==> config.mk <==
export PLATFORM = ihp-sg13g2
export DESIGN_NAME = demux14_stream
export DESIGN_NICKNAME = d
export VERILOG_FILES = /design/src/rtl/demux14_pkg.sv /design/src/rtl/demux14_lane.sv /design/src/rtl/demux14_stream.sv
export SDC_FILE = /design/constraint.sdc
export NUM_CORES = 1
export LEC_CHECK = 0
export BUFFER_PORTS_ARGS = -buffer_cell sg13g2_buf_2
export CAP_MARGIN = 20
export CORE_AREA = 25 25 88 91
export CTS_CLUSTER_DIAMETER = 30
export CTS_CLUSTER_SIZE = 5
export DETAILED_ROUTE_END_ITERATION = 12
export DIE_AREA = 0 0 113 116
export PLACE_DENSITY = 0.53
export RECOVER_POWER = 100
export SLEW_MARGIN = 10
export SYNTH_ARGS = -nofsm -noshare
export SYNTH_HDL_FRONTEND = slang
export SYNTH_SLANG_ARGS = --single-unit
==> constraint.sdc <==
create_clock -name clk -period 0.8 [get_ports clk]
set_input_delay 0.16 -clock clk [delete_from_list [all_inputs] [get_ports clk]]
set_output_delay 0.16 -clock clk [all_outputs]
set_load 0.05 [all_outputs]
==> src/rtl/demux14_pkg.sv <==
// Shared constants and lane state type for the 1-to-4 stream demultiplexer.
package demux14_pkg;

   localparam int NUM_LANES = 4;
   localparam int SEL_W     = 2;

   localparam logic [SEL_W-1:0] LANE_A = 2'd0;
   localparam logic [SEL_W-1:0] LANE_B = 2'd1;
   localparam logic [SEL_W-1:0] LANE_C = 2'd2;
   localparam logic [SEL_W-1:0] LANE_D = 2'd3;

   typedef enum logic {
      EMPTY = 1'b0,
      FULL  = 1'b1
   } laneStateT;

endpackage

==> src/rtl/demux14_lane.sv <==
// One single-entry output lane: EMPTY/FULL state, data register and, with
// DEMUX14_COUNT_EN defined, a wrapping count of words loaded into the lane.
module demux14_lane
   import demux14_pkg::*;
#(
   parameter int DATA_W = 2,
   parameter int CNT_W  = 8
) (
   input  logic              clk,
   input  logic              reset,
   input  logic              load,
   input  logic [DATA_W-1:0] loadData,
   input  logic              drainReady,
   output laneStateT         laneState,
   output logic [DATA_W-1:0] laneData
`ifdef DEMUX14_COUNT_EN
   ,
   output logic [CNT_W-1:0]  xferCount
`endif
);

   laneStateT stateNext;

   always_ff @(posedge clk or posedge reset) begin
      if (reset) begin
         laneState <= EMPTY;
      end else begin
         laneState <= stateNext;
      end
   end

   // A load in the same cycle as a drain keeps the lane FULL with no bubble.
   always_comb begin
      stateNext = laneState;
      case (laneState)
         EMPTY: if (load) stateNext = FULL;
         FULL:  if (drainReady && !load) stateNext = EMPTY;
      endcase
   end

   always_ff @(posedge clk or posedge reset) begin
      if (reset) begin
         laneData <= '0;
      end else if (load) begin
         laneData <= loadData;
      end
   end

`ifdef DEMUX14_COUNT_EN
   always_ff @(posedge clk or posedge reset) begin
      if (reset) begin
         xferCount <= '0;
      end else if (load) begin
         xferCount <= xferCount + CNT_W'(1);
      end
   end
`endif

endmodule

==> src/rtl/demux14_stream.sv <==
// 1-to-4 valid/ready stream demultiplexer with one single-entry buffer per lane.
// Optional per-lane accept counters are compiled in with DEMUX14_COUNT_EN.
module demux14_stream
   import demux14_pkg::*;
#(
   parameter int DATA_W = 2,
   parameter int CNT_W  = 8
) (
   input  logic                        clk,
   input  logic                        reset,
   input  logic                        in_valid,
   output logic                        in_ready,
   input  logic [DATA_W-1:0]           in_data,
   input  logic [SEL_W-1:0]            in_sel,
   output logic [NUM_LANES-1:0]        out_valid,
   input  logic [NUM_LANES-1:0]        out_ready,
   output logic [NUM_LANES*DATA_W-1:0] out_data
`ifdef DEMUX14_COUNT_EN
   ,
   output logic [NUM_LANES*CNT_W-1:0]  xfer_count
`endif
);

   // Handshake: a word moves on a rising edge only when valid and ready are both
   // high in the preceding cycle; valid never waits on ready, and a lane holds
   // its valid and data stable until its consumer raises ready.

   if (CNT_W < 1) begin : gBadCntW
      $error("CNT_W must be at least 1");
   end

   laneStateT             laneState [NUM_LANES];
   logic [NUM_LANES-1:0]  laneFull;
   logic [NUM_LANES-1:0]  laneLoad;
   logic                  accept;

   // A full lane can still take a word if its consumer drains it this cycle.
   assign in_ready  = ~laneFull[in_sel] | out_ready[in_sel];
   assign accept    = in_valid & in_ready;
   assign out_valid = laneFull;

   for (genvar i = 0; i < NUM_LANES; i++) begin : gLane
      assign laneLoad[i] = accept && (in_sel == SEL_W'(i));
      assign laneFull[i] = (laneState[i] == FULL);

      demux14_lane #(
         .DATA_W (DATA_W),
         .CNT_W  (CNT_W)
      ) uLane (
         .clk        (clk),
         .reset      (reset),
         .load       (laneLoad[i]),
         .loadData   (in_data),
         .drainReady (out_ready[i]),
         .laneState  (laneState[i]),
         .laneData   (out_data[i*DATA_W +: DATA_W])
`ifdef DEMUX14_COUNT_EN
         ,
         .xferCount  (xfer_count[i*CNT_W +: CNT_W])
`endif
      );
   end

endmodule

=== After elaboration in Yosys (flattened, before gate mapping) ===
Cells that the tools add are included.

* Add/subtract/negate cells: 0
* Multipliers: 0
* Div/mod/pow operators: 0
* Magnitude comparators: 1
* Equality and inequality tests: 3
* Shift-type cells: 0
* Muxes and demuxes: 16
* Bitwise operators: 7
* Reductions and logical operators: 13

{| class="wikitable"
|+ Operator list
! operator !! count
|-
| 1-bit two-way mux || 10
|-
| 1-bit logical AND || 8
|-
| 1-bit case mux with 2 select lines || 4
|-
| 1-bit inverter || 5
|-
| 1-bit binary-select mux with 2-bit select || 2
|-
| 2-bit == test (second input constant) || 2
|-
| 1-bit zero test || 4
|-
| 2-bit by 3-bit < comparator with 1-bit output (second input constant) || 1
|-
| 2-bit by 1-bit == test with 1-bit output (second input constant) || 1
|-
| 2-bit zero test || 1
|-
| 1-bit AND || 1
|-
| 1-bit bitwise OR || 1
|}

* Bits in registers: 12
* Bits in latches: 0
* RAM bits: 0
* ROM bits: 0
* Input port bits: 11
* Logic and storage cells: 48
* Memories: 0

=== Depth between registers and ports, before layout ===
Gate-level depths: netlist of run 1.

* Depth in word-level cells: 10
* Depth in mapped cells: 3

=== Modules after synthesis ===
Synthesis of run 1 repeated with hierarchy kept, for this count alone.

* Cell total of the unflattened synthesis: 43
* Area, all modules: 974.3 um^2

{| class="wikitable"
|+ By module, submodules not included
! module !! instances !! cells an instance !! area each (um^2) !! seq. area each (um^2)
|-
| demux14_lane || 4 || 8 || 206.8 || 147.0
|-
| demux14_stream || 1 || 11 || 147.0 || 0.0
|}

=== Worst setup path after synthesis of run 1 ===
No wires, ideal clock.

* Path type: input -> output
* Start point: input port in_sel[0]
* End point: output port in_ready
* Arrival: 594 ps
* Required time: 640 ps
* Setup slack: 46 ps
* Stages: 2
* Path buffers: 0
* Cell sequence: inv_1 mux4_1

* Word-level cells in the longest chain between the ends: 4

{| class="wikitable"
|+ RTL lines
! what !! line !! RTL
|-
| start, declared || demux14_stream.sv:14 || <nowiki>input logic [SEL_W-1:0] in_sel,</nowiki>
|-
| 1-bit binary-select mux with 2-bit select || demux14_stream.sv:38 || <nowiki>assign in_ready = ~laneFull[in_sel] | out_ready[in_sel];</nowiki>
|-
| 1-bit two-way mux (implied by the code) || demux14_stream.sv:38 ||
|-
| 1-bit inverter || demux14_stream.sv:38 ||
|-
| 1-bit bitwise OR * || demux14_stream.sv:38 ||
|-
| end, declared || demux14_stream.sv:12 || <nowiki>output logic in_ready,</nowiki>
|}

Mark *: on every way between the ends. The rest lies on a longest branch, timed or not. The select of a mux whose other input is x is not followed.

=== Worst setup path after layout of run 1 ===
* Start point: register gLane[1].uLane.laneState
* End point: output port in_ready

* Word-level cells in the longest chain between the ends: 4

{| class="wikitable"
|+ RTL lines
! what !! line !! RTL
|-
| start, declared || demux14_lane.sv:14 || <nowiki>output laneStateT laneState,</nowiki>
|-
| start signal, assigned || demux14_lane.sv:28 || <nowiki>laneState <= stateNext;</nowiki>
|-
| 1-bit binary-select mux with 2-bit select || demux14_stream.sv:38 ||
|-
| 1-bit two-way mux (implied by the code) || demux14_stream.sv:38 ||
|-
| 1-bit inverter || demux14_stream.sv:38 ||
|-
| 1-bit bitwise OR || demux14_stream.sv:38 ||
|}

Every way passes these cells. The select of a mux whose other input is x is not followed.

==> results of run 1 <==
## power groups by stage
stage,Sequential (mW),Combinational [mW],Clock [mW]
global route,0.963,0.417,0.214
CTS,0.957,0.386,0.193
finish,0.954,0.392,0.184
detailed placement,0.970,0.379,0
global placement,0.968,0.378,0
floorplan,1.10,0.116,0
## repair_timing
item | CTS | global route
setup endpoints to repair | 1 | 7
cloned | 0 | 0
hold buffers | 0 | 0
pin swaps | 3 | 0
setup buffers | 4 | 2
gates resized for setup | 2 | 6
## cells in the mapped netlist
library cell and count:
nand4_1 1, mux4_1 1, nand2b_1 3, mux2_1 8
and4_1 3, o21ai_1 3, nand2_1 3, buf_1 4
dfrbpq_1 12, inv_1 3, nand2b_2 1
## kinds of logic after synthesis
group	count (synthesis)	share of synthesized area
buffers and inverters	7	0.0472
AOI/OAI and AO/OA	3	0.0283
DFF	12	0.611
and+or+nand+nor	11	0.123
muxes	9	0.191
## layer usage
layer	part of all wire	up-vias	wire [microns]
Metal1	-	228	-
Metal2	0.49	165	1020
Metal3	0.51	4	1070
Metal4	0.0048	0	10
Metal5	0	-	0
## registers in the layout (all words and copies together), names as in the netlist
name / cells
gLane.uLane.laneData: 8
gLane.uLane.laneState: 4
## through the flow
| stage | total power, mW | utilization | hold WS [ns] | TNS, ns | setup slack [ns] |
|---|---|---|---|---|---|
| after floorplan | 1.22 | - | 0.241 | 0 | 0.0464 |
| after global routing | 1.59 | 0.326 | 0.194 | -0.345 | -0.181 |
| after CTS | 1.54 | 0.317 | 0.191 | -0.127 | -0.127 |
| final | 1.53 | 0.326 | 0.199 | -0.107 | -0.107 |
| after detailed placement | 1.35 | 0.301 | 0.303 | -0.128 | -0.0458 |
| after global placement | 1.35 | 0.301 | 0.297 | -0.131 | -0.0435 |
## layout make-up
type	instances	share of cell area
Clock buffer	3	0.0208
Inverter	3	0.0125
Multi-Input combinational cell	23	0.251
Sequential cell	12	0.451
Timing Repair Buffer	37	0.265
## final timing paths
path	from	end	slack, ns	cells after the start
setup / recovery	gLane[1].uLane.laneState$_DFF_PP0_	in_ready	-0.11	3
hold reg to reg	gLane[3].uLane.laneState$_DFF_PP0_	gLane[3].uLane.laneState$_DFF_PP0_	0.32	2
min in group asynchronous	reset	gLane[0].uLane.laneState$_DFF_PP0_	0.39	3
hold / removal	in_sel[1]	gLane[2].uLane.laneState$_DFF_PP0_	0.20	3
setup reg to reg	gLane[0].uLane.laneState$_DFF_PP0_	gLane[0].uLane.laneData[0]$_DFFE_PP0P_	0.02	4
max in group asynchronous	reset	gLane[2].uLane.laneData[1]$_DFFE_PP0P_	0.39	3
## worst min-delay path, stage by stage
cell	delay, ns
buf_2	0.08
nand2_1	0.04
o21ai_1	0.05
==> impl_metrics.json, run 1 <==
{
  "p_switching_uw": 383,
  "grt_overflow": 0,
  "crit_path_end_kind": "output port",
  "powerDensity_nw_per_um2": 1170,
  "cts.sinks": 12,
  "synth_top_cells_by_area": "dfrbpq_1, mux2_1, and4_1",
  "p_clk_frac": 0.120,
  "slowest_stage": "dfrbpq_1",
  "syn_area_per_cell_sq_um": 22.9,
  "routed_wl_microns": 2100,
  "die_width_microns": 113,
  "yosysSeqAreaShare": 0.611,
  "cp.arrival_ns": 0.75,
  "grt_pass1_wl_microns": 2990,
  "regArea_sq_um": 590,
  "initial_core_util": 0.240,
  "viasPerCell": 5.09,
  "leakage_nw": 174,
  "dpl.hpwl_microns": 1770,
  "synth_area_leader_cell": "dfrbpq_1",
  "p_int_mw": 1.15,
  "status": "finished with violations",
  "cp_max_fo": 2,
  "drcViolationCount": 0,
  "tap-cell-count": 0,
  "critPathLaunchType": "flop",
  "cap_violations": 0,
  "fin_area_sq_um": 1310,
  "clk_latency_ns": 0.16,
  "path_cells": "nand2b_1, mux4_1, buf_4",
  "ys_ff_latch": 12,
  "finalNetCount": 91,
  "critPathBufInv": 1,
  "cts_tree": "done",
  "antenna_found_initial": 0,
  "p_sw_frac": 0.250,
  "drv_slew": 0,
  "seqPwrFrac": 0.624,
  "crit_required_ns": 0.64,
  "multiInputGateArea_sq_um": 328,
  "place_inst": 69,
  "root_buffer": "buf_2",
  "tightest_slew_ns": 0.162,
  "post_drt_wl_per_cell_microns": 26.9,
  "grtUsagemetal3": 0.0426,
  "crit_family": "flip-flops",
  "finalNonFillerCells": 78,
  "globalRoutemetal2Util": 0.0468,
  "busiest_layer": "Metal2",
  "combPwrFrac": 0.256,
  "skew_ns": 0.000581,
  "clockBufferDepth": 2,
  "nFillCells": 278,
  "drive_gt1_frac": 0.372,
  "grt_pass1_vias": 436,
  "path_class": "flop to output port",
  "setup_viol": 1,
  "rows": 17,
  "numCtsBuffers": 3,
  "grt_max_degree": 7,
  "fin_crit_sh": 1.13,
  "use_metal4": 0,
  "vias": 397,
  "syn-cell-area_sq_um": 962,
  "htree_levels": 1,
  "yosys_warnings": 1,
  "relSlewSlack": 0.935,
  "boundaryPins": 24,
  "firstDrtPassIters": 4,
  "path_clk_slew_ns": 0.06,
  "failed_checks": "setup timing",
  "holdCritPathClass": "primary input to flop",
  "synth_cells": 42,
  "synth_cell_types": 11,
  "drv_fanout": 0,
  "die_y_microns": 116,
  "ir_drop_mv": 2.94,
  "gp_congestion": 0.514,
  "track_usage": 0.0223,
  "port_buffers": 23,
  "ant_nets": 0,
  "setup_slack_ns": -0.107,
  "drtIter0Drc": 18,
  "hold_viol": 0,
  "timing.fmax_mhz": 1100,
  "grt_setup_unrepaired": "yes",
  "mostFrequentLayoutCell": "buf_2",
  "core_region_area_sq_um": 4010,
  "synth.top_cell.area_share": 0.611,
  "postPlaceCellArea_sq_um": 1210,
  "mostFrequentLayoutCells": "buf_2, buf_1, dfrbpq_1, mux2_1",
  "syn_nets": 53,
  "die_area_sq_um": 13100,
  "finalCriticalPeriod_ns": 0.907,
  "antenna_cells": 0,
  "cp_slowest_stage_delay_ns": 0.20,
  "area_growth_pct": 36.0
}
No activity file was read; power rests on OpenSTA's default activity.
==> run 2: changes to the inputs <==
clock period = 1 ns   (was 0.8 ns; I/O delays follow)
==> run 2 against run 1 <==
  * Non-clock buffer count fell by 9
  * Die area is the same
  * Largest power group unchanged
  * Highest routed layer is now Metal3
  * Setup slack improved by 0.13 ns
  * Combinational power decreased by 30%
  * The flow now finishes without violations
==> impl_metrics.json, run 2 (synthesis results as in run 1) <==
{
  "finalNetCount": 82,
  "slowest_stage": "dfrbpq_1",
  "track_usage": 0.0216,
  "setup_viol": 0,
  "rows": 17,
  "powerDensity_nw_per_um2": 998,
  "boundaryPins": 24,
  "vias": 375,
  "cp.depth": 3,
  "critPathLaunchType": "flop",
  "worstSetupStartpoint": "gLane[1].uLane.laneState$_DFF_PP0_",
  "relSlewSlack": 0.909,
  "largest_reg_flops": 8,
  "root_buffer": "buf_2",
  "r2r-end": "gLane[2].uLane.laneData[1]$_DFFE_PP0P_",
  "cap_violations": 0,
  "clockBufferDepth": 2,
  "timing.fmax_mhz": 1020,
  "htree_levels": 1,
  "path_clk_slew_ns": 0.07,
  "cp_max_fo": 3,
  "status": "complete, no violations",
  "port_buffers": 23,
  "cts_tree": "done",
  "largest-register": "gLane.uLane.laneData",
  "path_cells": "nand2b_1, mux4_1, buf_4",
  "drv_slew": 0,
  "initial_core_util": 0.240,
  "utilization": 0.297,
  "ff2ff_path_depth": 4,
  "skew_ns": 0.00140,
  "ant_nets": 0,
  "cts.sinks": 12,
  "r2r_start": "gLane[2].uLane.laneState$_DFF_PP0_",
  "numCtsBuffers": 3,
  "crit_path_end_kind": "output port",
  "grt_pass1_vias": 417,
  "leakage_nw": 179,
  "drive_gt1_frac": 0.246,
  "drcViolationCount": 0,
  "finalCriticalPeriod_ns": 0.976,
  "drtIter0Drc": 10,
  "die_width_microns": 113,
  "cp-endpoint": "in_ready",
  "grt_max_degree": 8,
  "fin_crit_sh": 0.976,
  "dpl.hpwl_microns": 1710,
  "critPathBufInv": 1,
  "holdCritPathClass": "primary input to flop",
  "tap-cell-count": 0,
  "grt_overflow": 0,
  "cp_slowest_stage_delay_ns": 0.20,
  "clk_latency_ns": 0.16,
  "antenna_cells": 0,
  "mostFrequentLayoutCells": "buf_1, buf_2, dfrbpq_1, mux2_1",
  "ir_drop_mv": 2.41,
  "routed_wl_microns": 2030,
  "antenna_found_initial": 0,
  "post_drt_wl_per_cell_microns": 29.4,
  "grt_setup_unrepaired": "yes",
  "ff2ff_setup_slack_ns": 0.18,
  "top_regs": "gLane.uLane.laneData: 8 flops, gLane.uLane.laneState: 4 flops",
  "drv_fanout": 0,
  "die_area_sq_um": 13100,
  "crit_family": "flip-flops",
  "grt_pass1_wl_microns": 2870,
  "core_region_area_sq_um": 4010,
  "cp.arrival_ns": 0.78,
  "path_class": "flop to output port",
  "tightest_slew_ns": 0.227,
  "gp_congestion": 0.514,
  "finalSetupTns_ns": 0,
  "die_y_microns": 116,
  "mostFrequentLayoutCell": "buf_1",
  "firstDrtPassIters": 2,
  "viasPerCell": 5.43,
  "hold_viol": 0,
  "crit_required_ns": 0.80,
  "area_growth_pct": 24.0
}
## run 2: cell types whose count changed in the layout (fill, tap and decap cells not counted), sizes merged
cell and change:
buf -9
## run 2: report_power, final
part	switching (mW)	internal, mW
logic	0.189	0.0863
clock network	0.0919	0.0601
registers	0.0225	0.739
total	0.304	0.885
## run 2: how the worst min path moves through the flow
| stage | slack [ns] | startpoint | cells after the start | to |
|---|---|---|---|---|
| floorplan | 0.27 | gLane[3].uLane.laneState$_DFF_PP0_ | 2 | gLane[3].uLane.laneState$_DFF_PP0_ |
| global route | 0.23 | in_sel[1] | 3 | gLane[2].uLane.laneState$_DFF_PP0_ |
| CTS | 0.23 | in_sel[1] | 3 | gLane[2].uLane.laneState$_DFF_PP0_ |
| global placement | 0.30 | gLane[3].uLane.laneState$_DFF_PP0_ | 2 | gLane[3].uLane.laneState$_DFF_PP0_ |
| finish | 0.23 | in_sel[1] | 3 | gLane[2].uLane.laneState$_DFF_PP0_ |
| detailed placement | 0.30 | gLane[3].uLane.laneState$_DFF_PP0_ | 2 | gLane[3].uLane.laneState$_DFF_PP0_ |
## run 2: tightest hold or removal path: cells and delay by family
family | cells | cell delay [ns]
buf+inv | 1 | 0.08
simple gates | 1 | 0.04
compound gates | 1 | 0.05
## run 2: final cells by class
cell class,instances,area (sq um)
Fill cell,282,2820
Sequential cell,12,590
Multi-Input combinational cell,23,328
Timing Repair Buffer,28,230
Clock buffer,3,27.2
Inverter,3,16.3
## run 2: repair_timing
item,4_1_cts,5_1_grt
hold buffers,0,0
endpoints found under the setup margin,1,1
setup buffers,1,1
hold endpoints to repair,0,0
resized for setup,1,1
## run 2: routing by layer
layer / vias to the layer above / GRT usage / routed length, microns
Metal1: 208 / - / -
Metal2: 167 / 0.0425 / 970
Metal3: 0 / 0.0434 / 1060
Metal4: 0 / 0 / 0
Metal5: - / 0 / 0
## run 2: stage by stage
stage | hold slack, ns | setup slack, ns | cells | area (sq um) | power (mW)
CTS | 0.227 | 0.00108 | 68 | 1220 | 1.22
floorplan | 0.273 | 0.166 | 42 | 962 | 0.972
global route | 0.230 | -0.0511 | 69 | 1190 | 1.24
finish | 0.231 | 0.0235 | 69 | 1190 | 1.19
detailed placement | 0.300 | 0.0583 | 64 | 1180 | 1.08
global placement | 0.299 | 0.0603 | 64 | 1180 | 1.07
